[src/rtl/pong_motion_ctrl_if.sv]
// Signal bundle between the VGA-timed game inputs and the pong motion stage.
// The master side drives pixel counters, buttons and serve; the slave side returns object state.
interface pong_motion_ctrl_if;
   logic [9:0] pixel_x;
   logic [9:0] pixel_y;
   logic       btn_up;
   logic       btn_down;
   logic       serve;
   logic [9:0] bar_y_t;
   logic [9:0] ball_x_l;
   logic [9:0] ball_y_t;
   logic       ball_en;
   logic       hit;
   logic       miss;
   logic [1:0] state;

   modport master (
      output pixel_x, pixel_y, btn_up, btn_down, serve,
      input  bar_y_t, ball_x_l, ball_y_t, ball_en, hit, miss, state
   );

   modport slave (
      input  pixel_x, pixel_y, btn_up, btn_down, serve,
      output bar_y_t, ball_x_l, ball_y_t, ball_en, hit, miss, state
   );
endinterface

[src/rtl/pong_motion_ctrl.sv]
// Pong game-state stage: once per video frame moves the paddle and ball,
// resolves wall/paddle/miss events and holds registered object coordinates.
module pong_motion_ctrl #(
   parameter int SCREEN_W  = 640,
   parameter int SCREEN_H  = 480,
   parameter int WALL_X_R  = 35,
   parameter int BAR_X_L   = 600,
   parameter int BAR_H     = 72,
   parameter int BAR_V     = 4,
   parameter int BALL_SIZE = 8,
   parameter int BALL_V    = 2,
   parameter int MISS_HOLD = 60
) (
   input logic               clk,
   input logic               rst,
   pong_motion_ctrl_if.slave bus
);

   localparam int CNT_W = $clog2(MISS_HOLD + 1);

   localparam logic [9:0] BAR_INIT  = 10'((SCREEN_H - BAR_H) / 2);
   localparam logic [9:0] BAR_MAX   = 10'(SCREEN_H - BAR_H);
   localparam logic [9:0] BAR_STEP  = 10'(BAR_V);
   localparam logic [9:0] BALL_X0   = 10'((SCREEN_W - BALL_SIZE) / 2);
   localparam logic [9:0] BALL_Y0   = 10'((SCREEN_H - BALL_SIZE) / 2);
   localparam logic [9:0] BALL_Y_HI = 10'(SCREEN_H - BALL_SIZE);
   localparam logic [9:0] WALL_X    = 10'(WALL_X_R + 1);
   localparam logic [9:0] HIT_X     = 10'(BAR_X_L - BALL_SIZE);
   localparam logic [9:0] TICK_Y    = 10'(SCREEN_H + 1);

   localparam logic signed [11:0] S_V      = 12'(BALL_V);
   localparam logic signed [11:0] S_SZM1   = 12'(BALL_SIZE - 1);
   localparam logic signed [11:0] S_BARX   = 12'(BAR_X_L);
   localparam logic signed [11:0] S_BARHM1 = 12'(BAR_H - 1);
   localparam logic signed [11:0] S_WALL   = 12'(WALL_X_R + 1);
   localparam logic signed [11:0] S_X_MAX  = 12'(SCREEN_W - BALL_SIZE);
   localparam logic signed [11:0] S_Y_MAX  = 12'(SCREEN_H - BALL_SIZE);

   typedef enum logic [1:0] {
      IDLE = 2'd0,
      PLAY = 2'd1,
      MISS = 2'd2
   } state_t;

   state_t             state_q;
   logic [9:0]         bar_q;
   logic [9:0]         bx_q;
   logic [9:0]         by_q;
   logic               vx_neg;
   logic               vy_neg;
   logic               ball_en_q;
   logic               hit_q;
   logic               miss_q;
   logic [CNT_W-1:0]   cnt_q;
   logic               tick_q;

   logic               tick_now;
   logic               frame_tick;
   logic [9:0]         bar_next;
   logic signed [11:0] bx_s;
   logic signed [11:0] bar_s;
   logic signed [11:0] xn;
   logic signed [11:0] yn;
   logic               hit_cond;

   assign tick_now   = (bus.pixel_y == TICK_Y) && (bus.pixel_x == '0);
   assign frame_tick = tick_now && !tick_q;

   always_comb begin
      bar_next = bar_q;
      if (bus.btn_up && !bus.btn_down) begin
         bar_next = (bar_q < BAR_STEP) ? '0 : bar_q - BAR_STEP;
      end else if (bus.btn_down && !bus.btn_up) begin
         bar_next = (bar_q >= BAR_MAX - BAR_STEP) ? BAR_MAX : bar_q + BAR_STEP;
      end
   end

   // Collision tests use the paddle position from before this frame's button update.
   always_comb begin
      bx_s     = $signed({2'b00, bx_q});
      bar_s    = $signed({2'b00, bar_q});
      xn       = bx_s + (vx_neg ? -S_V : S_V);
      yn       = $signed({2'b00, by_q}) + (vy_neg ? -S_V : S_V);
      hit_cond = !vx_neg
               && (bx_s + S_SZM1 < S_BARX)
               && (xn + S_SZM1 >= S_BARX)
               && (yn + S_SZM1 >= bar_s)
               && (yn <= bar_s + S_BARHM1);
   end

   always_ff @(posedge clk) begin
      if (!rst) begin
         state_q   <= IDLE;
         bar_q     <= BAR_INIT;
         bx_q      <= BALL_X0;
         by_q      <= BALL_Y0;
         vx_neg    <= 1'b0;
         vy_neg    <= 1'b0;
         ball_en_q <= 1'b0;
         hit_q     <= 1'b0;
         miss_q    <= 1'b0;
         cnt_q     <= '0;
         tick_q    <= 1'b0;
      end else begin
         tick_q <= tick_now;
         hit_q  <= 1'b0;
         miss_q <= 1'b0;
         if (frame_tick) begin
            bar_q <= bar_next;
         end
         case (state_q)
            IDLE: begin
               if (frame_tick && bus.serve) begin
                  state_q   <= PLAY;
                  vx_neg    <= 1'b0;
                  vy_neg    <= 1'b0;
                  ball_en_q <= 1'b1;
               end
            end
            PLAY: begin
               if (frame_tick) begin
                  if (yn <= 12'sd0) begin
                     by_q   <= '0;
                     vy_neg <= 1'b0;
                  end else if (yn >= S_Y_MAX) begin
                     by_q   <= BALL_Y_HI;
                     vy_neg <= 1'b1;
                  end else begin
                     by_q <= yn[9:0];
                  end
                  // X events are prioritised so hit and miss can never fire together.
                  if (xn <= S_WALL) begin
                     bx_q   <= WALL_X;
                     vx_neg <= 1'b0;
                  end else if (hit_cond) begin
                     bx_q   <= HIT_X;
                     vx_neg <= 1'b1;
                     hit_q  <= 1'b1;
                  end else if (xn > S_X_MAX) begin
                     state_q   <= MISS;
                     miss_q    <= 1'b1;
                     ball_en_q <= 1'b0;
                     cnt_q     <= CNT_W'(MISS_HOLD - 1);
                  end else begin
                     bx_q <= xn[9:0];
                  end
               end
            end
            MISS: begin
               if (frame_tick) begin
                  if (cnt_q == '0) begin
                     state_q <= IDLE;
                     bx_q    <= BALL_X0;
                     by_q    <= BALL_Y0;
                     vx_neg  <= 1'b0;
                     vy_neg  <= 1'b0;
                  end else begin
                     cnt_q <= cnt_q - 1'b1;
                  end
               end
            end
            default: begin
               state_q   <= IDLE;
               ball_en_q <= 1'b0;
            end
         endcase
      end
   end

   assign bus.bar_y_t  = bar_q;
   assign bus.ball_x_l = bx_q;
   assign bus.ball_y_t = by_q;
   assign bus.ball_en  = ball_en_q;
   assign bus.hit      = hit_q;
   assign bus.miss     = miss_q;
   assign bus.state    = state_q;

endmodule

[src/flat_wrapper.sv]
// flat-port wrapper written by rule: the top's interface ports become plain ports
module pong_motion_ctrl_flat 
#(
   parameter int SCREEN_W  = 640,
   parameter int SCREEN_H  = 480,
   parameter int WALL_X_R  = 35,
   parameter int BAR_X_L   = 600,
   parameter int BAR_H     = 72,
   parameter int BAR_V     = 4,
   parameter int BALL_SIZE = 8,
   parameter int BALL_V    = 2,
   parameter int MISS_HOLD = 60
)
  (clk, rst, bus_pixel_x, bus_pixel_y, bus_btn_up, bus_btn_down, bus_serve, bus_bar_y_t, bus_ball_x_l, bus_ball_y_t, bus_ball_en, bus_hit, bus_miss, bus_state);
  pong_motion_ctrl_if bus_i ();
  input logic clk;
  input logic rst;
  input wire logic [$bits(bus_i.pixel_x)-1:0] bus_pixel_x;
  input wire logic [$bits(bus_i.pixel_y)-1:0] bus_pixel_y;
  input wire logic [$bits(bus_i.btn_up)-1:0] bus_btn_up;
  input wire logic [$bits(bus_i.btn_down)-1:0] bus_btn_down;
  input wire logic [$bits(bus_i.serve)-1:0] bus_serve;
  output wire logic [$bits(bus_i.bar_y_t)-1:0] bus_bar_y_t;
  output wire logic [$bits(bus_i.ball_x_l)-1:0] bus_ball_x_l;
  output wire logic [$bits(bus_i.ball_y_t)-1:0] bus_ball_y_t;
  output wire logic [$bits(bus_i.ball_en)-1:0] bus_ball_en;
  output wire logic [$bits(bus_i.hit)-1:0] bus_hit;
  output wire logic [$bits(bus_i.miss)-1:0] bus_miss;
  output wire logic [$bits(bus_i.state)-1:0] bus_state;
  assign bus_i.pixel_x = bus_pixel_x;
  assign bus_i.pixel_y = bus_pixel_y;
  assign bus_i.btn_up = bus_btn_up;
  assign bus_i.btn_down = bus_btn_down;
  assign bus_i.serve = bus_serve;
  assign bus_bar_y_t = bus_i.bar_y_t;
  assign bus_ball_x_l = bus_i.ball_x_l;
  assign bus_ball_y_t = bus_i.ball_y_t;
  assign bus_ball_en = bus_i.ball_en;
  assign bus_hit = bus_i.hit;
  assign bus_miss = bus_i.miss;
  assign bus_state = bus_i.state;
  pong_motion_ctrl #(.SCREEN_W(SCREEN_W), .SCREEN_H(SCREEN_H), .WALL_X_R(WALL_X_R), .BAR_X_L(BAR_X_L), .BAR_H(BAR_H), .BAR_V(BAR_V), .BALL_SIZE(BALL_SIZE), .BALL_V(BALL_V), .MISS_HOLD(MISS_HOLD)) u_core (.clk(clk), .rst(rst), .bus(bus_i));
endmodule
[config.mk]
export PLATFORM = ihp-sg13g2
export DESIGN_NAME = pong_motion_ctrl_flat
export DESIGN_NICKNAME = d
export VERILOG_FILES = /design/src/rtl/pong_motion_ctrl_if.sv /design/src/rtl/pong_motion_ctrl.sv /design/src/flat_wrapper.sv
export SDC_FILE = /design/constraint.sdc
export NUM_CORES = 1
export LEC_CHECK = 0
export BUFFER_PORTS_ARGS = -buffer_cell sg13g2_buf_2
export CAP_MARGIN = 20
export CORE_MARGIN = 22
export CORE_UTILIZATION = 50
export CTS_CLUSTER_SIZE = 7
export DETAILED_ROUTE_END_ITERATION = 16
export GPL_TIMING_DRIVEN = 0
export PLACE_DENSITY = 0.69
export SYNTH_ARGS = -nofsm -noshare
export SYNTH_HDL_FRONTEND = slang
export SYNTH_SLANG_ARGS = --single-unit
export TNS_END_PERCENT = 30
[constraint.sdc]
create_clock -name clk -period 1.9 [get_ports clk]
set_input_delay 0.095 -clock clk [delete_from_list [all_inputs] [get_ports clk]]
set_output_delay 0.095 -clock clk [all_outputs]
set_load 0.01 [all_outputs]
==> results.json, run 1 <==
{
  "wirelength_um": 21600,
  "avgSynthCellArea_um2": 11.9,
  "peakVddDrop_uv": 6860,
  "slew_headroom": 0.850,
  "first_iter_violations": 388,
  "final_nets": 903,
  "powerDensity_nw_per_um2": 149,
  "tap_cells": 0,
  "min_period_ns": 1.92,
  "n_fill_cell": 860,
  "hp-class": "in2reg",
  "skew_ns": 0.00900,
  "r2r_cells": 13,
  "clk_latency_ns": 0.24,
  "port_buffers": 53,
  "critical_path.endpoint_type": "register",
  "via_per_inst": 6.49,
  "seq_power_share": 0.702,
  "track_usage": 0.0966,
  "drc": 0,
  "cts.reportedPaths.clkPinSlew_ns": 0.05,
  "timing.fmax_mhz": 521,
  "timing.rr.start": "u_core.bus.ball_y_t[1]",
  "die_w_um": 170,
  "placementRows": 33,
  "io_pins": 60,
  "clockBufferDepth": 2,
  "p_leak_uw": 0.397,
  "numCtsBuffers": 9,
  "die_h_um": 170,
  "criticalPathCategory": "reg2reg",
  "diodes": 0,
  "setup_slack_ns": -0.0195,
  "routed-wl-metal3_um": 9520,
  "cp.required_ns": 2.01,
  "first_global_vias": 5212,
  "hold_start": "rst",
  "ys_types": 37,
  "pwr-share-clk": 0.257,
  "setup_viol": 4,
  "synth_warnings": 1,
  "maxCapViolCount": 0,
  "grt_first_pass_wirelength_um": 32900,
  "antenna_left": 0,
  "synthCells": 665,
  "rsz0062_at_grt": "yes",
  "ctsHoldBuffers": 0,
  "maxSlewViolCount": 0,
  "drv_fanout": 0,
  "outcome": "complete, but fails checks",
  "final_core_util": 0.647,
  "tritoncts": "built",
  "vias": 5696,
  "final_hold_viol_count": 0,
  "r2r_end": "u_core.bus.ball_x_l[1]",
  "timing.hold.ws_ns": 0.0862,
  "cts_sinks": 39,
  "whs_endpoint": "u_core.bus.ball_x_l[5]",
  "syn_area_um2": 7950,
  "dp_hpwl_um": 16500,
  "synthFlopType": "dfrbpq_1",
  "switchingPower_uw": 252,
  "hold_depth": 2,
  "grt_max_degree": 9,
  "ys_ff_latch": 39,
  "grt_overflow_total": 0,
  "metal4WireLength_um": 1330,
  "clockRootBuffer": "buf_4",
  "dr.pass1.iters": 5,
  "htreeDepth": 3,
  "crit_arrival_ns": 2.03,
  "gp_congestion": 0.575,
  "period_share": 1.01,
  "fin_total_pwr_uw": 1520,
  "tightest_slew_ns": 0.376,
  "internal-power_uw": 1260,
  "coreArea_um2": 15700,
  "startpoint_type": "register",
  "ys_seq_area_frac": 0.240,
  "drive_gt1_frac": 0.216,
  "reg2reg_setup_slack_ns": -0.02,
  "cp_max_fo": 8,
  "violations": "setup timing",
  "syn_to_final_growth_pct": 27.8,
  "switching_share": 0.166,
  "wl_metal2_um": 10800,
  "p_comb_frac": 0.040,
  "wl_per_cell_um": 24.7,
  "die_area_um2": 28900,
  "initial_utilization": 0.506,
  "antenna_found_initial": 0
}
flip-flops by register name (all words and copies together) (netlist names):
register and cells:
u_core.bus.state 2, u_core.tick_q 1, u_core.bus.hit 1, u_core.bus.bar_y_t 8, u_core.vy_neg 1, u_core.vx_neg 1, u_core.bus.ball_y_t 8, u_core.bus.ball_x_l 9
u_core.bus.ball_en 1, u_core.cnt_q 6, u_core.bus.miss 1
worst max-delay path by stage:
| stage | startpoint | to | slack [ns] | cells past startpoint |
|---|---|---|---|---|
| 2_1_floorplan | u_core.bus.ball_x_l[3] | u_core.bus.ball_x_l[2] | 0.25 | 10 |
| 3_3_place_gp | u_core.bus.ball_y_t[1] | u_core.bus.ball_x_l[1] | -0.03 | 11 |
| 3_5_place_dp | u_core.bus.ball_y_t[1] | u_core.bus.ball_x_l[1] | -0.37 | 13 |
| 4_1_cts | u_core.bus.ball_y_t[1] | u_core.bus.ball_x_l[1] | 0.002 | 12 |
| 5_1_grt | u_core.bus.ball_y_t[4] | u_core.bus.ball_x_l[1] | -0.18 | 12 |
| 6_report | u_core.bus.ball_y_t[1] | u_core.bus.ball_x_l[1] | -0.02 | 13 |
cell usage after synthesis, types with 9 or more instances:
cell type  instances  area share
a21o_1            22       0.035
a21oi_1           57       0.065
nor2b_1           18       0.021
a22oi_1           18       0.025
inv_1             29       0.020
or2_1             11       0.013
buf_1             31       0.028
nand3_1           45       0.051
buf_2             22       0.025
o21ai_1           71       0.081
buf_4             12       0.022
dfrbpq_1          39        0.24
nor4_1            22       0.030
nand2_1           53       0.048
and2_1            12       0.014
a221oi_1          19       0.035
nor3_1            30       0.034
nand2b_1          14       0.016
nor2_1            65       0.059
xnor2_1            9       0.016
nand4_1           12       0.016
per-stage QoR:
step / worst slack (ns) / instances / setup TNS, ns / instance area, µm²
3_5_place_dp: -0.371 / 798 / -2.85 / 9010
4_1_cts: 0.00166 / 830 / 0 / 9480
2_1_floorplan: 0.253 / 707 / 0 / 8250
3_3_place_gp: -0.0250 / 760 / -0.0364 / 8730
6_report: -0.0195 / 877 / -0.0661 / 10200
5_1_grt: -0.182 / 877 / -1.07 / 10200
timing repair:
item                       in CTS  in global routing
setup buffers                  24                 49
setup endpoints to repair      19                 28
gates resized for setup        47                 56
pin swaps                      26                 51
critical path, stage by stage, from the launching register on:
cell,delay [ns]
dfrbpq_2,0.20
buf_2,0.09
nor2b_2,0.14
buf_8,0.11
a22oi_1,0.07
xnor2_1,0.19
buf_1,0.11
a21o_1,0.10
a221oi_1,0.10
buf_2,0.13
nand3_1,0.12
a221oi_1,0.20
a21o_1,0.15
nand3_1,0.08
routing by layer:
layer,track usage,up-vias,share of wire
Metal5,0,-,0.00092
Metal4,0,4,0.062
Metal3,0.153,269,0.44
Metal2,0.244,2651,0.50
Metal1,-,2772,-
logic make-up after synthesis:
logic type                Yosys count  share of synthesized area
and+or+nand+nor                   324                      0.377
other                               2                    0.00183
xor gates and xnor gates           10                     0.0183
DFF                                39                      0.240
buffers and inverters              99                      0.110
AOI/OAI and AO/OA                 187                      0.241
muxes                               4                     0.0116
power groups by stage:
stage	Clock (µW)	Sequential, µW	Combinational, µW
global route	430	1060	69.2
finish	390	1070	61.3
detailed placement	0	1080	59.1
floorplan	0	1080	31.3
global placement	0	1080	54.5
CTS	399	1060	59.3
area by class of cell:
class / instances / area (µm²) / share of cell area
flip-flops and latches: 39 / 1930 / 0.190
multi-input cells: 525 / 5330 / 0.525
plain buffers: 66 / 719 / 0.0707
clock buffers: 9 / 131 / 0.0129
inverters: 29 / 163 / 0.0161
tie cells: 44 / 319 / 0.0314
repair buffers: 164 / 1560 / 0.154
clock inverters: 1 / 5.44 / 0.000536
layout by cell type, fill, tap and decap left out, types with 7 or more instances in the layout:
master,instances
buf_1,108
buf_2,86
o21ai_1,71
nor2_1,61
a21oi_1,51
nand2_1,50
nand3_1,45
tiehi,39
dfrbpq_1,29
inv_1,27
buf_4,26
nor3_1,26
a21o_1,22
a221oi_1,19
buf_8,18
a22oi_1,18
nor4_1,15
nand2b_1,14
nor2b_1,13
nand4_1,12
or2_1,11
and2_1,11
nor3_2,10
nor4_2,10
dfrbpq_2,10
xnor2_1,9
and3_1,7
No activity file was read; power rests on OpenSTA's default activity.
==> run 2: changes to the inputs <==
RECOVER_POWER = 50   (was unset)
==> results.json, run 2 (same netlist as run 1, synthesis figures left out) <==
{
  "place_area_um2": 9010,
  "antenna_left": 0,
  "switching_share": 0.166,
  "fin_area_um2": 10100,
  "clockBufferDepth": 2,
  "path_delay_family": "simple AND/OR/NAND/NOR gates",
  "setup_slack_ns": -0.0329,
  "pwr-share-clk": 0.257,
  "layout_common_cells": "buf_1 (132), o21ai_1 (71), buf_2 (62), nor2_1 (61), a21oi_1 (51)",
  "final_hold_viol_count": 0,
  "powerDensity_nw_per_um2": 150,
  "period_share": 1.02,
  "drv_fanout": 0,
  "antenna_found_initial": 0,
  "switchingPower_uw": 252,
  "criticalPathCategory": "reg2reg",
  "p_comb_frac": 0.040,
  "largest_reg_flops": 9,
  "dp_hpwl_um": 16500,
  "violations": "setup timing",
  "ctsHoldBuffers": 0,
  "internal-power_uw": 1260,
  "tritoncts": "built",
  "wirelength_um": 21600,
  "outcome": "complete, but fails checks",
  "slew_headroom": 0.851,
  "hp-class": "in2reg",
  "final_common_cell": "buf_1",
  "tap_cells": 0,
  "placed_cells": 798,
  "worstPathBufferInverterCount": 3,
  "cp_max_fo": 8,
  "timing.fmax_mhz": 517,
  "first_iter_violations": 337,
  "drc": 0,
  "numCtsBuffers": 9,
  "die_area_um2": 28900,
  "tightest_slew_ns": 0.374,
  "crit_chain": "buf_1 -> nor4_2 -> and3_1 -> o21ai_1 -> a221oi_1 -> buf_2 -> nor2_2 -> a21o_1 -> buf_4 -> nor3_2 -> a21oi_1 -> nor3_1",
  "clockRootBuffer": "buf_4",
  "dr.pass1.iters": 6,
  "diodes": 0,
  "final_nets": 903,
  "cp.required_ns": 2.00,
  "syn_to_final_growth_pct": 27.2,
  "drive_gt1_frac": 0.185,
  "cp_slowest_cell": "dfrbpq_1",
  "cts.reportedPaths.clkPinSlew_ns": 0.05,
  "peakVddDrop_uv": 6850,
  "placementRows": 33,
  "htreeDepth": 3,
  "max_stage_delay_ns": 0.22,
  "maxCapViolCount": 0,
  "grt_max_degree": 9,
  "rsz0062_at_grt": "yes",
  "fin_cells": 877,
  "setup_viol": 6,
  "crit_arrival_ns": 2.03,
  "via_per_inst": 6.50,
  "track_usage": 0.0966,
  "io_pins": 60,
  "skew_ns": 0.00978,
  "gp_congestion": 0.575,
  "wl_per_cell_um": 24.7,
  "vias": 5704,
  "p_leak_uw": 0.397,
  "n_fill_cell": 870,
  "die_w_um": 170,
  "maxSlewViolCount": 0,
  "multi_input_area_um2": 5330,
  "seq_area_um2": 1920,
  "critical_path.endpoint_type": "register",
  "die_h_um": 170,
  "port_buffers": 53,
  "seq_power_share": 0.702,
  "initial_utilization": 0.506,
  "clk_latency_ns": 0.24,
  "grt_overflow_total": 0,
  "grt_first_pass_wirelength_um": 32900,
  "fin_total_pwr_uw": 1520,
  "final.setup.tns_ns": -0.128,
  "cts_sinks": 39,
  "startpoint_type": "register",
  "first_global_vias": 5212,
  "timing.hold.ws_ns": 0.0847,
  "min_period_ns": 1.93,
  "coreArea_um2": 15700
}
-- run 2: changes by cell type in the layout (fill, tap and decap cells not counted) --
cell and change:
buf_2 -24, dfrbpq_1 +3, dfrbpq_2 -3, buf_1 +24
-- run 2: metal layers --
metal / routed length, µm / vias to the layer above / global-route usage
Metal1: - / 2769 / -
Metal2: 10800 / 2670 / 0.244
Metal3: 9560 / 265 / 0.153
Metal4: 1320 / 0 / 0
Metal5: 0 / - / 0
-- run 2: final timing paths --
check / cells past startpoint / startpoint / end / slack, ns
worst max-delay path: 12 / u_core.bus.ball_x_l[4] / u_core.bus.ball_x_l[7] / -0.03
worst min-delay path: 2 / rst / u_core.bus.ball_x_l[5] / 0.08
worst max register to register: 12 / u_core.bus.ball_x_l[4] / u_core.bus.ball_x_l[7] / -0.03
worst min register to register: 2 / u_core.cnt_q[1] / u_core.cnt_q[1] / 0.30
-- run 2: stage by stage --
stage	util	worst slack, ns
finish	0.644	-0.0329
global route	0.644	-0.182
CTS	0.604	0.00166
detailed placement	0.574	-0.371
global placement	0.557	-0.0250
floorplan	-	0.253
-- run 2: area by class of cell --
cell class / instances / share of cell area
tie cells: 44 / 0.0316
plain buffers: 66 / 0.0711
clock buffers: 9 / 0.0129
flip-flops and latches: 39 / 0.190
inverters: 29 / 0.0162
clock inverters: 1 / 0.000539
repair buffers: 164 / 0.150
multi-input cells: 525 / 0.527
-- run 2: power by group through the flow --
stage,clock [µW],combinational [µW],sequential [µW]
after floorplan,0,31.3,1080
after global routing,430,69.2,1060
final,390,61.3,1060
after detailed placement,0,59.1,1080
after global placement,0,54.5,1080
after CTS,399,59.3,1060
-- run 2: repair_timing --
item                       4_1_cts  5_1_grt
gates cloned                     0        0
pin swaps                       26       51
setup buffers                   24       49
setup endpoints to repair       19       28
gates resized for setup         47       56
==> run 3: changes to the inputs <==
PLACE_DENSITY = unset   (was 0.69)
PLACE_DENSITY_LB_ADDON = 0.15   (was unset)
==> results.json, run 3 (same netlist as run 1, synthesis figures left out) <==
{
  "drc": 0,
  "antenna_left": 0,
  "highest_layer": "Metal5",
  "powerDensity_nw_per_um2": 151,
  "wirelength_um": 22000,
  "cp_slowest_cell": "nor3_1",
  "first_global_vias": 5351,
  "n_fill_cell": 897,
  "htreeDepth": 3,
  "wl_per_cell_um": 25.2,
  "fin_area_um2": 10000,
  "crit_chain": "buf_1 -> buf_1 -> nand3_1 -> buf_2 -> nor3_1 -> o21ai_1 -> a21o_1 -> xnor2_1 -> nor4_1 -> o21ai_1 -> and3_1 -> nor4_2",
  "outcome": "complete, but fails checks",
  "maxSlewViolCount": 0,
  "clockBufferDepth": 2,
  "violations": "setup timing",
  "hp-class": "in2reg",
  "cp_max_fo": 5,
  "numCtsBuffers": 9,
  "setup_viol": 5,
  "clk_latency_ns": 0.23,
  "routed-wl-metal3_um": 9450,
  "maxCapViolCount": 0,
  "final_nets": 900,
  "diodes": 0,
  "peakVddDrop_uv": 4980,
  "largest_reg_flops": 9,
  "crit_arrival_ns": 2.05,
  "timing.fmax_mhz": 512,
  "place_area_um2": 9010,
  "fin_cells": 874,
  "clockRootBuffer": "buf_4",
  "io_pins": 60,
  "die_area_um2": 28900,
  "metal4WireLength_um": 2190,
  "final.setup.tns_ns": -0.134,
  "grt_first_pass_wirelength_um": 33500,
  "antenna_found_initial": 0,
  "via_per_inst": 6.62,
  "final_hold_viol_count": 0,
  "fin_total_pwr_uw": 1510,
  "cp.required_ns": 2.00,
  "vias": 5783,
  "criticalPathCategory": "reg2reg",
  "cts_sinks": 39,
  "timing.hold.ws_ns": 0.113,
  "layout_common_cells": "buf_1 (114), buf_2 (79), o21ai_1 (71), nor2_1 (61), a21oi_1 (51)",
  "drive_gt1_frac": 0.198,
  "port_buffers": 53,
  "die_h_um": 170,
  "gp_congestion": 0.578,
  "min_period_ns": 1.95,
  "syn_to_final_growth_pct": 26.3,
  "placementRows": 33,
  "die_w_um": 170,
  "track_usage": 0.0986,
  "dp_hpwl_um": 16600,
  "final_common_cell": "buf_1",
  "tap_cells": 0,
  "wl_metal2_um": 10300,
  "first_iter_violations": 433,
  "tritoncts": "built",
  "critical_path.endpoint_type": "register",
  "slew_headroom": 0.841,
  "seq_area_um2": 1930,
  "setup_slack_ns": -0.0523,
  "coreArea_um2": 15700,
  "grt_max_degree": 9,
  "max_stage_delay_ns": 0.24,
  "ctsHoldBuffers": 0,
  "drv_fanout": 0,
  "startpoint_type": "register",
  "cts.reportedPaths.clkPinSlew_ns": 0.05,
  "placed_cells": 798,
  "dr.pass1.iters": 4,
  "tightest_slew_ns": 0.398,
  "multi_input_area_um2": 5280,
  "rsz0062_at_grt": "yes",
  "grt_overflow_total": 0,
  "initial_utilization": 0.506,
  "period_share": 1.03,
  "p_leak_uw": 0.398,
  "skew_ns": 0.00832
}
[run 3: cell count changes in the layout (fill, tap and decap cells not counted), moves of 2 or more]
| cell | change |
|---|---|
| buf_8 | -2 |
| dfrbpq_1 | -2 |
| dfrbpq_2 | +2 |
| nor2b_2 | -2 |
| nor2b_1 | +2 |
| buf_1 | -18 |
| buf_2 | +17 |
| nor4_1 | +3 |
| nor3_2 | -2 |
| nor4_2 | -3 |
| nor3_1 | +2 |
[run 3: cell type report]
| type | instances | area share |
|---|---|---|
| multi-input cells | 525 | 0.526 |
| flip-flops and latches | 39 | 0.192 |
| repair buffers | 159 | 0.149 |
| plain buffers | 68 | 0.0714 |
| tie cells | 44 | 0.0318 |
| inverters | 29 | 0.0161 |
| clock buffers | 9 | 0.0130 |
| clock inverters | 1 | 0.000542 |
[run 3: worst max-delay path, delay by kind of cell (launching register included)]
family	cells	cell delay, ns
buffers and inverters	3	0.31
AND/OR/NAND/NOR	5	0.75
flip-flops	1	0.21
XOR/XNOR	1	0.14
AO/OA/AOI/OAI	3	0.42
[run 3: per-layer routing]
metal   GRT usage  up-vias
Metal4    0.00347       10
Metal3      0.152      391
Metal5          0        -
Metal1          -     2769
Metal2      0.251     2613
[run 3: timing repair]
item | CTS | global route
pin swaps | 27 | 49
setup buffers | 33 | 35
endpoints found under the setup margin | 19 | 26
resized for setup | 46 | 47
[run 3: final timing paths]
kind	start	slack, ns	to	cells after the start
worst max-delay path	u_core.bus.ball_y_t[3]	-0.05	u_core.bus.hit	12
worst min-delay path	bus_pixel_y[5]	0.11	u_core.tick_q	4
worst max register to register	u_core.bus.ball_y_t[3]	-0.05	u_core.bus.hit	12
worst min register to register	u_core.bus.state[1]	0.30	u_core.bus.state[0]	1
[run 3: per-stage QoR]
step                       util  setup WS (ns)
after floorplan               -          0.253
final                     0.640        -0.0523
after global routing      0.640         -0.171
after global placement    0.557        -0.0187
after CTS                 0.609        0.00112
after detailed placement  0.574         -0.394
[run 3: report_power, final]
group	switching (µW)	total, µW	internal [µW]
Sequential	0.000584	1070	1070
Clock	210	386	176
Combinational	38.6	61.9	23.2
